==> src/rtl/udi_pkg.sv <==
// Shared definitions for the squared-magnitude UDI datapath.
// Holds the function codes and the fixed operand/result widths.
package udi_pkg;

    localparam int UDI_OPW = 16;
    localparam int UDI_RW  = 32;

    typedef enum logic [2:0] {
        UDI_F_SUM       = 3'd0,
        UDI_F_SUMSH     = 3'd1,
        UDI_F_SQ        = 3'd2,
        UDI_F_THRWR     = 3'd3,
        UDI_F_CMP_SUM   = 3'd4,
        UDI_F_CMP_SUMSH = 3'd5,
        UDI_F_CMP_SQ    = 3'd6,
        UDI_F_RSVD      = 3'd7
    } udi_func_e;

endpackage

==> src/rtl/udi_sq16.sv <==
// Combinational 16-bit signed squarer with a 32-bit unsigned result.
// Ports: a (signed operand in), sq (a*a, at most 2^30, out).
module udi_sq16
    import udi_pkg::*;
(
    input  logic [UDI_OPW-1:0] a,
    output logic [UDI_RW-1:0]  sq
);

    logic signed [UDI_RW-1:0] prod;

    // Operands sign-extend to 32 bits from the assignment context.
    assign prod = $signed(a) * $signed(a);
    assign sq   = prod;

endmodule

==> src/rtl/udi_sqmag_dp.sv <==
// Two-stage squared-magnitude UDI datapath with a threshold register.
// Ports: UDI_gclk/UDI_greset (sync, active-high), UDI_gscanenable (unused),
//   dp_issue_e/dp_func_e/dp_rs_e/dp_rt_e (E-stage op), dp_kill_m (kills
//   stage 1), dp_stall_m, dp_rd_m/dp_rd_valid (result), dp_thr (threshold).
module udi_sqmag_dp
    import udi_pkg::*;
(
    input  logic               UDI_gclk,
    input  logic               UDI_greset,
    input  logic               UDI_gscanenable,
    input  logic               dp_issue_e,
    input  logic [2:0]         dp_func_e,
    input  logic [UDI_RW-1:0]  dp_rs_e,
    input  logic [UDI_OPW-1:0] dp_rt_e,
    input  logic               dp_kill_m,
    output logic               dp_stall_m,
    output logic [UDI_RW-1:0]  dp_rd_m,
    output logic               dp_rd_valid,
    output logic [UDI_RW-1:0]  dp_thr
);

    logic [UDI_RW-1:0] sq_s_e;
    logic [UDI_RW-1:0] sq_t_e;
    logic              issue_ok;

    logic              s1_valid;
    udi_func_e         s1_func;
    logic [UDI_RW-1:0] s1_sq_s;
    logic [UDI_RW-1:0] s1_sq_t;
    logic [UDI_RW-1:0] s1_thr_data;

    logic              s1_live;
    logic              s1_wr;
    logic              s1_cmp;
    logic [UDI_RW-1:0] sum;
    logic [UDI_RW-1:0] base;
    logic [UDI_RW-1:0] result;

    logic              unused_scan;
    assign unused_scan = UDI_gscanenable;

    udi_sq16 u_sq_s (
        .a  (dp_rs_e[31:16]),
        .sq (sq_s_e)
    );

    udi_sq16 u_sq_t (
        .a  (dp_rt_e),
        .sq (sq_t_e)
    );

    // Reserved code behaves as a bubble: it never enters stage 1.
    assign issue_ok = dp_issue_e && (dp_func_e != UDI_F_RSVD);

    // Stage 1 (M1)
    always_ff @(posedge UDI_gclk) begin
        if (UDI_greset) begin
            s1_valid <= 1'b0;
        end else begin
            s1_valid <= issue_ok;
        end
        if (issue_ok) begin
            s1_func     <= udi_func_e'(dp_func_e);
            s1_sq_s     <= sq_s_e;
            s1_sq_t     <= sq_t_e;
            s1_thr_data <= dp_rs_e;
        end
    end

    assign s1_live    = s1_valid && !dp_kill_m;
    assign s1_wr      = (s1_func == UDI_F_THRWR);
    assign dp_stall_m = s1_valid && !s1_wr && !dp_kill_m;

    // Squares are at most 2^30 each, so the 32-bit sum cannot overflow.
    assign sum = s1_sq_s + s1_sq_t;

    always_comb begin
        base   = '0;
        s1_cmp = 1'b0;
        unique case (s1_func)
            UDI_F_SUM:       base = sum;
            UDI_F_SUMSH:     base = sum >> 1;
            UDI_F_SQ:        base = s1_sq_s;
            UDI_F_CMP_SUM: begin
                base   = sum;
                s1_cmp = 1'b1;
            end
            UDI_F_CMP_SUMSH: begin
                base   = sum >> 1;
                s1_cmp = 1'b1;
            end
            UDI_F_CMP_SQ: begin
                base   = s1_sq_s;
                s1_cmp = 1'b1;
            end
            default:         base = '0;
        endcase
    end

    // Compare reads the threshold register as it stands this cycle, so a
    // THRWR still in stage 1 does not affect an older CMP.
    assign result = s1_cmp ? {31'd0, (base > dp_thr)} : base;

    // Stage 2 (M2)
    always_ff @(posedge UDI_gclk) begin
        if (UDI_greset) begin
            dp_rd_m     <= '0;
            dp_rd_valid <= 1'b0;
            dp_thr      <= '0;
        end else begin
            dp_rd_valid <= s1_live && !s1_wr;
            if (s1_live && !s1_wr) begin
                dp_rd_m <= result;
            end
            if (s1_live && s1_wr) begin
                dp_thr <= s1_thr_data;
            end
        end
    end

endmodule
==> config.mk <==
export PLATFORM = ihp-sg13g2
export DESIGN_NAME = udi_sqmag_dp
export DESIGN_NICKNAME = d
export VERILOG_FILES = /design/src/rtl/udi_pkg.sv /design/src/rtl/udi_sq16.sv /design/src/rtl/udi_sqmag_dp.sv
export SDC_FILE = /design/constraint.sdc
export NUM_CORES = 2
export LEC_CHECK = 0
export BUFFER_PORTS_ARGS = -buffer_cell sg13g2_buf_2
export CELL_PAD_IN_SITES_DETAIL_PLACEMENT = 0
export CELL_PAD_IN_SITES_GLOBAL_PLACEMENT = 1
export CORE_UTILIZATION = 54
export DETAILED_ROUTE_END_ITERATION = 10
export PLACE_DENSITY = 0.89
export SYNTH_ARGS = -nofsm -noshare
export SYNTH_HDL_FRONTEND = slang
export SYNTH_SLANG_ARGS = --single-unit
==> constraint.sdc <==
create_clock -name UDI_gclk -period 13.86 [get_ports UDI_gclk]
set_input_delay 3.465 -clock UDI_gclk [delete_from_list [all_inputs] [get_ports UDI_gclk]]
set_output_delay 3.465 -clock UDI_gclk [all_outputs]
set_load 0.02 [all_outputs]
==> ihp-sg13g2_excerpts/config.mk <==
# Some lines of ihp-sg13g2/config.mk
# The design's config.mk overrides what is set with ?=.
export DONT_USE_CELLS += \
sg13g2_lgcp_1 \
sg13g2_sighold \
sg13g2_slgcp_1 \
sg13g2_dfrbp_2
export IO_PLACER_V ?= Metal2
export IO_PLACER_H ?= Metal3
export CORE_MARGIN ?= 17.5
export PLACE_DENSITY ?= 0.65
export MIN_ROUTING_LAYER    ?= Metal2
export MAX_ROUTING_LAYER    ?= Metal5
==> ihp-sg13g2_excerpts/tech.lef <==
# Some lines of ihp-sg13g2/lef/sg13g2_tech.lef
LAYER Metal1
  TYPE ROUTING ;
  DIRECTION HORIZONTAL ;
  PITCH 0.42 ;
  WIDTH 0.16 ;
END Metal1
LAYER Metal2
  TYPE ROUTING ;
  DIRECTION VERTICAL ;
  PITCH 0.48 ;
  WIDTH 0.20 ;
END Metal2
LAYER Metal3
  TYPE ROUTING ;
  DIRECTION HORIZONTAL ;
  PITCH 0.42 ;
  WIDTH 0.20 ;
END Metal3
LAYER Metal4
  TYPE ROUTING ;
  DIRECTION VERTICAL ;
  PITCH 0.48 ;
  WIDTH 0.20 ;
END Metal4
LAYER Metal5
  TYPE ROUTING ;
  DIRECTION HORIZONTAL ;
  PITCH 0.42 ;
  WIDTH 0.20 ;
END Metal5
# Some lines of ihp-sg13g2/lef/sg13g2_stdcell.lef
SITE CoreSite
  CLASS CORE ;
  SIZE 0.48 BY 3.78 ;
END CoreSite
==> ihp-sg13g2_excerpts/setRC.tcl <==
# Some lines of ihp-sg13g2/setRC.tcl
# Resistance in kohm and capacitance in pF, per um of wire. Final timing uses extracted values instead.
set_layer_rc -layer Metal2 -resistance 2.53519E-03 -capacitance 1.69121E-04
set_layer_rc -layer Metal3 -resistance 1.54329E-03 -capacitance 1.82832E-04
set_layer_rc -layer Metal4 -resistance 6.31424E-04 -capacitance 1.66454E-04
set_layer_rc -layer Metal5 -resistance 6.84051E-04 -capacitance 8.57431E-05
set_wire_rc -signal -resistance 2.07259E-03 -capacitance 1.73072E-04
set_wire_rc -clock -resistance 2.48603E-03 -capacitance 1.44812E-04
==> ihp-sg13g2_excerpts/cells.lib <==
/* Excerpt of the cell library that the flow read, with its values unchanged. Cells: for some kinds
   of gate, the type with the most instances after synthesis. It also covers part of the worst setup
   path after layout. Some of that path's arcs have their delay table, in full. Where several tables
   fit an arc's edges, the slowest sets its delay; tables that set no delay on this path are left
   out. Everything else is left out. */
/* ihp-sg13g2/lib/sg13g2_stdcell_typ_1p20V_25C.lib */
library (sg13g2_stdcell_typ_1p20V_25C) {
  delay_model : table_lookup;
  capacitive_load_unit (1,pf);
  leakage_power_unit : "1pW";
  time_unit : "1ns";
  voltage_unit : "1V";
  nom_temperature : 25;
  nom_voltage : 1.2;
  operating_conditions (sg13g2_stdcell_typ_1p20V_25C) {
    process : 1;
    temperature : 25;
    voltage : 1.2;
  }
  lu_table_template (TIMING_DELAY_7x7ds1) {
    variable_1 : input_net_transition;
    variable_2 : total_output_net_capacitance;
  }
  cell (sg13g2_a21o_1) {
    area : 12.7008;
    pin (X) {
      direction : "output";
      function : "((A1*A2)+B1)";
      timing () {
        related_pin : "B1";
        timing_sense : positive_unate;
        timing_type : combinational;
        when : "(A1 * !A2)";
        cell_fall (TIMING_DELAY_7x7ds1) {
          index_1 ("0.0186, 0.0966, 0.174, 0.3294, 0.6408, 1.263, 2.5074");
          index_2 ("0.001, 0.0234, 0.039, 0.0648, 0.108, 0.18, 0.3");
          values ( \
            "0.0901402, 0.154753, 0.190701, 0.248833, 0.345181, 0.505336, 0.771759", \
            "0.12255, 0.187535, 0.223801, 0.282021, 0.378277, 0.538487, 0.805015", \
            "0.146158, 0.212662, 0.249121, 0.307515, 0.404032, 0.564307, 0.83072", \
            "0.180788, 0.24963, 0.286374, 0.344934, 0.441959, 0.602351, 0.869126", \
            "0.228856, 0.303456, 0.340949, 0.39918, 0.496167, 0.656833, 0.923722", \
            "0.291131, 0.376099, 0.414691, 0.472539, 0.569275, 0.729958, 0.997325", \
            "0.370661, 0.475097, 0.517637, 0.578478, 0.676273, 0.835808, 1.10286" \
          );
        }
      }
    }
    pin (A1) {
      direction : "input";
      capacitance : 0.00271758;
      rise_capacitance : 0.00270998;
      fall_capacitance : 0.00272519;
    }
    pin (A2) {
      direction : "input";
      capacitance : 0.00280734;
      rise_capacitance : 0.00285139;
      fall_capacitance : 0.00276328;
    }
    pin (B1) {
      direction : "input";
      capacitance : 0.00263163;
      rise_capacitance : 0.00269596;
      fall_capacitance : 0.00256731;
    }
  }
  cell (sg13g2_buf_1) {
    area : 7.2576;
    cell_leakage_power : 110.317;
    pin (X) {
      direction : "output";
      function : "A";
      timing () {
        related_pin : "A";
        timing_sense : positive_unate;
        timing_type : combinational;
        cell_rise (TIMING_DELAY_7x7ds1) {
          index_1 ("0.0186, 0.0966, 0.174, 0.3294, 0.6408, 1.263, 2.5074");
          index_2 ("0.001, 0.0234, 0.039, 0.0648, 0.108, 0.18, 0.3");
          values ( \
            "0.0497009, 0.115315, 0.158891, 0.230819, 0.350969, 0.551218, 0.884669", \
            "0.0829743, 0.149228, 0.192875, 0.26469, 0.385024, 0.585176, 0.91895", \
            "0.103788, 0.170779, 0.214343, 0.286279, 0.406452, 0.606907, 0.940268", \
            "0.132908, 0.202704, 0.246186, 0.317797, 0.437829, 0.63809, 0.971759", \
            "0.172056, 0.249008, 0.292117, 0.363637, 0.483223, 0.683356, 1.01661", \
            "0.224761, 0.315172, 0.358203, 0.429152, 0.5489, 0.747993, 1.08054", \
            "0.295565, 0.406667, 0.45348, 0.525325, 0.64542, 0.845755, 1.1786" \
          );
        }
      }
    }
    pin (A) {
      direction : "input";
      capacitance : 0.00226339;
      rise_capacitance : 0.00229273;
      fall_capacitance : 0.00223405;
    }
  }
  cell (sg13g2_nand2_1) {
    area : 7.2576;
    cell_leakage_power : 81.2456;
    pin (Y) {
      direction : "output";
      function : "!(A*B)";
    }
    pin (A) {
      direction : "input";
      capacitance : 0.00288593;
      rise_capacitance : 0.00292764;
      fall_capacitance : 0.00284422;
    }
    pin (B) {
      direction : "input";
      capacitance : 0.00297812;
      rise_capacitance : 0.00309603;
      fall_capacitance : 0.0028602;
    }
  }
  cell (sg13g2_nor2_1) {
    area : 7.2576;
    cell_leakage_power : 82.9235;
    pin (Y) {
      direction : "output";
      function : "!(A+B)";
    }
    pin (A) {
      direction : "input";
      capacitance : 0.00304068;
      rise_capacitance : 0.00301218;
      fall_capacitance : 0.00306918;
    }
    pin (B) {
      direction : "input";
      capacitance : 0.00291906;
      rise_capacitance : 0.00299277;
      fall_capacitance : 0.00284534;
    }
  }
  cell (sg13g2_o21ai_1) {
    area : 9.072;
    cell_leakage_power : 126.64;
    pin (Y) {
      direction : "output";
      function : "!((A1+A2)*B1)";
    }
    pin (A1) {
      direction : "input";
      capacitance : 0.00337155;
      rise_capacitance : 0.00346418;
      fall_capacitance : 0.00327892;
    }
    pin (A2) {
      direction : "input";
      capacitance : 0.0033406;
      rise_capacitance : 0.00352754;
      fall_capacitance : 0.00315366;
    }
    pin (B1) {
      direction : "input";
      capacitance : 0.00320963;
      rise_capacitance : 0.00329962;
      fall_capacitance : 0.00311964;
    }
  }
  cell (sg13g2_xnor2_1) {
    area : 14.5152;
    cell_leakage_power : 194.767;
    pin (Y) {
      direction : "output";
      function : "!(A^B)";
    }
    pin (A) {
      direction : "input";
      capacitance : 0.00562179;
      rise_capacitance : 0.00565498;
      fall_capacitance : 0.0055886;
    }
    pin (B) {
      direction : "input";
      capacitance : 0.00508831;
      rise_capacitance : 0.00510961;
      fall_capacitance : 0.00506701;
    }
  }
}
# [Cells and area after synthesis, for the excerpt's cell types]
[synth_cells_by_type] cell="nand2_1" n=785 area_um2=5697.2
[synth_cells_by_type] cell="xnor2_1" n=665 area_um2=9652.6
[synth_cells_by_type] cell="o21ai_1" n=625 area_um2=5670.0
[synth_cells_by_type] cell="buf_1" n=532 area_um2=3861.0
[synth_cells_by_type] cell="nor2_1" n=499 area_um2=3621.5
[synth_cells_by_type] cell="a21o_1" n=130 area_um2=1651.1
[synth_cells_by_type] cell="types not in the excerpt (33)" n=2465 area_um2=32453.4
[synth_cells_by_type] cell="total" n=5701 area_um2=62606.9

# [Worst setup path after layout, arc by arc]
# Extracted parasitics: loads include the wires, and delays are computed at the effective capacitance, not at the whole load.
[layout_launch] path_type="input to register" input_arrival_ns=3.4650
[layout_arcs] cell="buf_2" arc="A -> X" edges="rise -> rise" input_wire_delay_ns=0.0001 input_slew_ns=0.0003 fanout=4 load_pF=0.0191 arc_delay_ns=0.0748
[layout_arcs] cell="buf_1" arc="A -> X" edges="rise -> rise" input_wire_delay_ns=0.0002 input_slew_ns=0.0482 fanout=8 load_pF=0.0474 arc_delay_ns=0.1946
[layout_arcs] cell="buf_1" arc="A -> X" edges="rise -> rise" input_wire_delay_ns=0.0013 input_slew_ns=0.1979 fanout=7 load_pF=0.0348 arc_delay_ns=0.2073
[layout_arcs] cell="buf_1" arc="A -> X" edges="rise -> rise" input_wire_delay_ns=0.0007 input_slew_ns=0.1481 fanout=6 load_pF=0.0272 arc_delay_ns=0.1740
[layout_arcs] cell="buf_1" arc="A -> X" edges="rise -> rise" input_wire_delay_ns=0.0005 input_slew_ns=0.1174 fanout=8 load_pF=0.0388 arc_delay_ns=0.1976
[layout_arcs] cell="buf_1" arc="A -> X" edges="rise -> rise" input_wire_delay_ns=0.0004 input_slew_ns=0.1636 fanout=8 load_pF=0.0395 arc_delay_ns=0.2127
[layout_arcs] cell="xor2_1" arc="A -> X" edges="rise -> rise" input_wire_delay_ns=0.0005 input_slew_ns=0.1666 fanout=2 load_pF=0.0104 arc_delay_ns=0.1867
[layout_arcs] cell="nand2_1" arc="B -> Y" edges="rise -> fall" input_wire_delay_ns=0.0001 input_slew_ns=0.1190 fanout=3 load_pF=0.0281 arc_delay_ns=0.1933
[layout_arcs] cell="xor2_1" arc="B -> X" edges="fall -> fall" input_wire_delay_ns=0.0005 input_slew_ns=0.1847 fanout=1 load_pF=0.0036 arc_delay_ns=0.1428
[layout_arcs] cell="a21o_1" arc="B1 -> X" edges="fall -> fall" input_wire_delay_ns=0.0000 input_slew_ns=0.0694 fanout=1 load_pF=0.0041 arc_delay_ns=0.1202
[layout_arcs] cell="o21ai_1" arc="B1 -> Y" edges="fall -> rise" input_wire_delay_ns=0.0000 input_slew_ns=0.0306 fanout=3 load_pF=0.0153 arc_delay_ns=0.0814
[layout_arcs] cell="xnor2_1" arc="A -> Y" edges="rise -> rise" input_wire_delay_ns=0.0001 input_slew_ns=0.1831 fanout=1 load_pF=0.0056 arc_delay_ns=0.1413
[layout_arcs] cell="(+7 left out)"
[layout_arcs] cell="or2_1" arc="A -> X" edges="fall -> fall" input_wire_delay_ns=0.0000 input_slew_ns=0.1112 fanout=3 load_pF=0.0152 arc_delay_ns=0.1676
[layout_arcs] cell="nor4_2" arc="C -> Y" edges="fall -> rise" input_wire_delay_ns=0.0001 input_slew_ns=0.0639 fanout=4 load_pF=0.0187 arc_delay_ns=0.2120
[layout_arcs] cell="nor2b_1" arc="B_N -> Y" edges="rise -> rise" input_wire_delay_ns=0.0002 input_slew_ns=0.2147 fanout=1 load_pF=0.0038 arc_delay_ns=0.1514
[layout_arcs] cell="nor3_1" arc="C -> Y" edges="rise -> fall" input_wire_delay_ns=0.0000 input_slew_ns=0.0678 fanout=1 load_pF=0.0211 arc_delay_ns=0.0954
[layout_arcs] cell="o21ai_1" arc="A2 -> Y" edges="fall -> rise" input_wire_delay_ns=0.0007 input_slew_ns=0.0993 fanout=2 load_pF=0.0123 arc_delay_ns=0.1717
[layout_arcs] cell="a21oi_1" arc="A1 -> Y" edges="rise -> fall" input_wire_delay_ns=0.0001 input_slew_ns=0.1570 fanout=1 load_pF=0.0116 arc_delay_ns=0.1409
[layout_arcs] cell="o21ai_1" arc="A2 -> Y" edges="fall -> rise" input_wire_delay_ns=0.0002 input_slew_ns=0.1040 fanout=2 load_pF=0.0114 arc_delay_ns=0.1669
[layout_arcs] cell="a21oi_1" arc="A2 -> Y" edges="rise -> fall" input_wire_delay_ns=0.0002 input_slew_ns=0.1498 fanout=1 load_pF=0.0039 arc_delay_ns=0.0999
[layout_arcs] cell="a21oi_1" arc="B1 -> Y" edges="fall -> rise" input_wire_delay_ns=0.0000 input_slew_ns=0.0569 fanout=1 load_pF=0.0052 arc_delay_ns=0.0831
[layout_arcs] cell="o21ai_1" arc="A2 -> Y" edges="rise -> fall" input_wire_delay_ns=0.0001 input_slew_ns=0.0730 fanout=1 load_pF=0.0057 arc_delay_ns=0.0772
[layout_arcs] cell="xnor2_1" arc="B -> Y" edges="fall -> fall" input_wire_delay_ns=0.0000 input_slew_ns=0.0574 fanout=1 load_pF=0.0067 arc_delay_ns=0.1115
[layout_arcs] cell="o21ai_1" arc="A2 -> Y" edges="fall -> rise" input_wire_delay_ns=0.0001 input_slew_ns=0.0589 fanout=1 load_pF=0.0020 arc_delay_ns=0.0806
[layout_capture] arrival_time_ns=8.2382 required_time_ns=14.0199 path_slack_ns=5.7817

==> summary.md <==
| Metric | Value |
|---|---|
| HPWL reported at the end of detailed placement | `between 100,000 and 150,000 µm` |
| Inst Count DP | `about 5,700` |
| Max cap viols | `0` |
| First-pass GRT wire length | `~210,000 µm` |
| Critical path peak fanout | `8` |
| Crit path time final | `between 8 and 9 ns` |
| Nets | `5,763` |
| Post-synthesis sequential area ratio | `about an eighth` |
| DRT iter0 DRCs | `2,156` |
| Total track usage | `12.0%` |
| Synthesized cell area | `approximately 63,000 µm²` |
| Vias | `~36,000` |
| Most frequent cell after synthesis | `nand2_1` |
| Hold_ws | `0.278 ns` |
| Initial Util | `around 55%` |
| Syn Inst Count | `between 5,000 and 6,000` |
| H-tree Lvls | `5` |
| Final Cycle Share | `a little under 60%` |
| Post-route setup slack | `5.78 ns` |
| CP endpoint kind | `flop` |
| Wirelength per Cell | `~24 µm` |
| Failing checks | `max-fanout violations` |
| Die W | `approximately 380 µm` |
| Clock skew | `between 0.008 and 0.009 ns` |
| Worst-Margin Slew | `about 0.65 ns` |
| Max Root-Sink Buffers | `3` |
| Reg2Reg Depth | `26` |
| RSZ-0062 raised after global routing | `false` |
| HP Class | `reg2reg` |
| WL final | `136,000 µm` |
| Distinct cell type count after synthesis | `39` |
| Vias in the first global route | `between 30,000 and 40,000` |
| Final Hold Fails | `0` |
| Post-route ant nets | `0` |
| Critical path arrival | `about 8.2 ns` |
| Die height | `~380 µm` |
| Yosys reg bits | `between 150 and 200` |
| Tapcells | `0` |
| Wl on Metal2 | `66,400 µm` |
| Fin. max-slew vios | `0` |
| Synth area leaders | `xnor2_1 15%, dfrbpq_1 13%, nand2_1 9.1%` |
| Syn_area_per_cell | `roughly 11 µm²` |
| Layout Cells excl Fill | `approximately 5,700` |
| TNS Setup | `0 ns` |
| Most used DFF post-synth | `dfrbpq_1` |
| Metal3 routed WL | `~64,000 µm` |
| Initial antenna violation count | `0` |
| Setup-failing EPs final | `0` |
| RR Endpoint | `dp_rd_m[0]` |
| Syn. warnings | `1` |
| Pin count of the biggest net entering global routing | `17` |
| Clock Latency Late Sink | `slightly below 0.3 ns` |
| Port Buffers | `120` |
| Setup Crit Path Kind | `in2reg` |
| Design Power | `5.73 mW` |
| Area Growth Syn to Fin | `2.06%` |
| Post-synth top cells | `785 x nand2_1, 665 x xnor2_1, 625 x o21ai_1` |
| Top cell type's share of synthesized area | `~15%` |
| Worst hold stages | `2` |
| Slowest CP cell | `xnor2_1` |
| R2r setup slk | `about 9.2 ns` |
| Worst-path clk slew | `~0.020 ns` |
| WHS Endpoint | `s1_sq_t[13]` |
| Root buffer cell | `buf_16` |
| Post-CTS sizing | `0` |
| Rel. slew slack | `roughly 74%` |
| TritonRoute pass-1 iters | `5` |
| Share of cells above drive strength 1 | `3.24%` |
| Ports | `around 120` |
| CTS Buf Count | `49` |
| Pwr dens | `between 80 and 90 nW/µm²` |
| Metal4 wire length | `roughly 5900 µm` |
| Reg-to-reg startpoint | `s1_sq_s[2]` |
| Pins over their fanout limit | `1` |
| Most frequent CP cell | `xnor2_1` |
| GR Overflow Total | `0` |
| Synth area leader | `xnor2_1` |
| Status | `finished, violations left` |
| Crit path launch type | `input port` |
| CTS tree | `built` |
| Core ar. | `roughly 110,000 µm²` |
| CTS Hold Bufs | `0` |
| Hold Crit Start | `s1_sq_t[13]` |
| DIE AREA | `141,000 µm²` |
| Via-per-instance ratio | `about 6.4` |
| Setup bufs post-CTS | `0` |
| Diode count | `0` |
| Leakage | `between 3000 and 4000 nW` |
| Peak VDD IR | `approximately 5.3 mV` |
| Place WS | `5.57 ns` |
| Drt drc | `0` |
| Fmax | `approximately 0.12 GHz` |
| Cell row count | `89` |
| CTS Sinks | `160` |
| WP data required | `between 10 and 15 ns` |
| GPL Wtd Cong | `just over 0.5` |
| CP max stage delay | `about 0.23 ns` |
report_power, final:
group          switching [mW]  internal, mW  total [mW]
clock network           0.189         0.511       0.703
logic                    2.50          1.67        4.16
registers              0.0849         0.781       0.867
routing by layer:
metal	vias to the layer above	part of all wire [%]	GRT usage, %
Metal1	18800	-	-
Metal2	16600	49	28.0
Metal3	994	47	20.5
Metal4	23	4.3	0.104
Metal5	-	0.16	0
cells by family after synthesis:
family                    share of synthesized area (%)
and+or+nand+nor                                    30.0
AOI/OAI and AO/OA                                  22.5
xor gates and xnor gates                           21.2
buffers and inverters                              10.8
DFF                                                12.5
muxes                                              2.84
other                                            0.0116
worst max-delay path, delay by kind of cell:
| family | cells | cell delay, ns |
|---|---|---|
| AOI/OAI and AO/OA | 9 | 1.02 |
| xor gates and xnor gates | 11 | 1.86 |
| and+or+nand+nor | 5 | 0.82 |
| buffers and inverters | 6 | 1.05 |
cells in the final DEF, fill, tap and decap left out, types with 2 or more instances in the layout:
cell type and n:
a21o_1 130, a21oi_1 405, a221oi_1 90, a22oi_1 164
and2_1 154, and3_1 36, and4_1 15, buf_1 357
buf_16 49, buf_2 120, dfrbpq_1 160, inv_1 184
mux2_1 98, nand2_1 785, nand2_2 7, nand2b_1 123
nand3_1 132, nand3b_1 38, nand4_1 68, nor2_1 499
nor2b_1 96, nor3_1 111, nor3_2 2, nor4_1 38
o21ai_1 625, or2_1 91, or3_1 36, or4_1 9
tiehi 160, xnor2_1 665, xor2_1 251
area by class of cell:
type | instances | area [µm²]
fill | 6949 | 50400
multi-input combinational | 4674 | 48000
sequential | 160 | 7840
timing repair buffer | 477 | 3680
clock buffer | 49 | 2220
tie | 160 | 1160
inverter | 185 | 1010
stage by stage:
stage          area (µm²)  util, %
6_report            63900     55.9
3_3_place_gp        61700     53.9
5_1_grt             63900     55.9
4_1_cts             63900     55.9
3_5_place_dp        61700     53.9
2_1_floorplan       63800        -
sequential cells by signal (all words and copies together), names as in the netlist:
signal and count:
dp_thr 32, s1_func 3, dp_rd_m 32, s1_sq_t 30
s1_valid 1, s1_thr_data 31, dp_rd_valid 1, s1_sq_s 30
how the worst max path moves through the flow:
stage,to,depth (start not counted),from
final,s1_sq_s[29],31,dp_rs_e[18]
after global routing,s1_sq_s[28],31,dp_rs_e[18]
after CTS,s1_sq_s[29],31,dp_rs_e[18]
after detailed placement,s1_sq_s[28],32,dp_rs_e[17]
after global placement,s1_sq_s[28],31,dp_rs_e[18]
after floorplan,dp_stall_m,5,dp_kill_m
No activity file was read; power rests on OpenSTA's default activity.
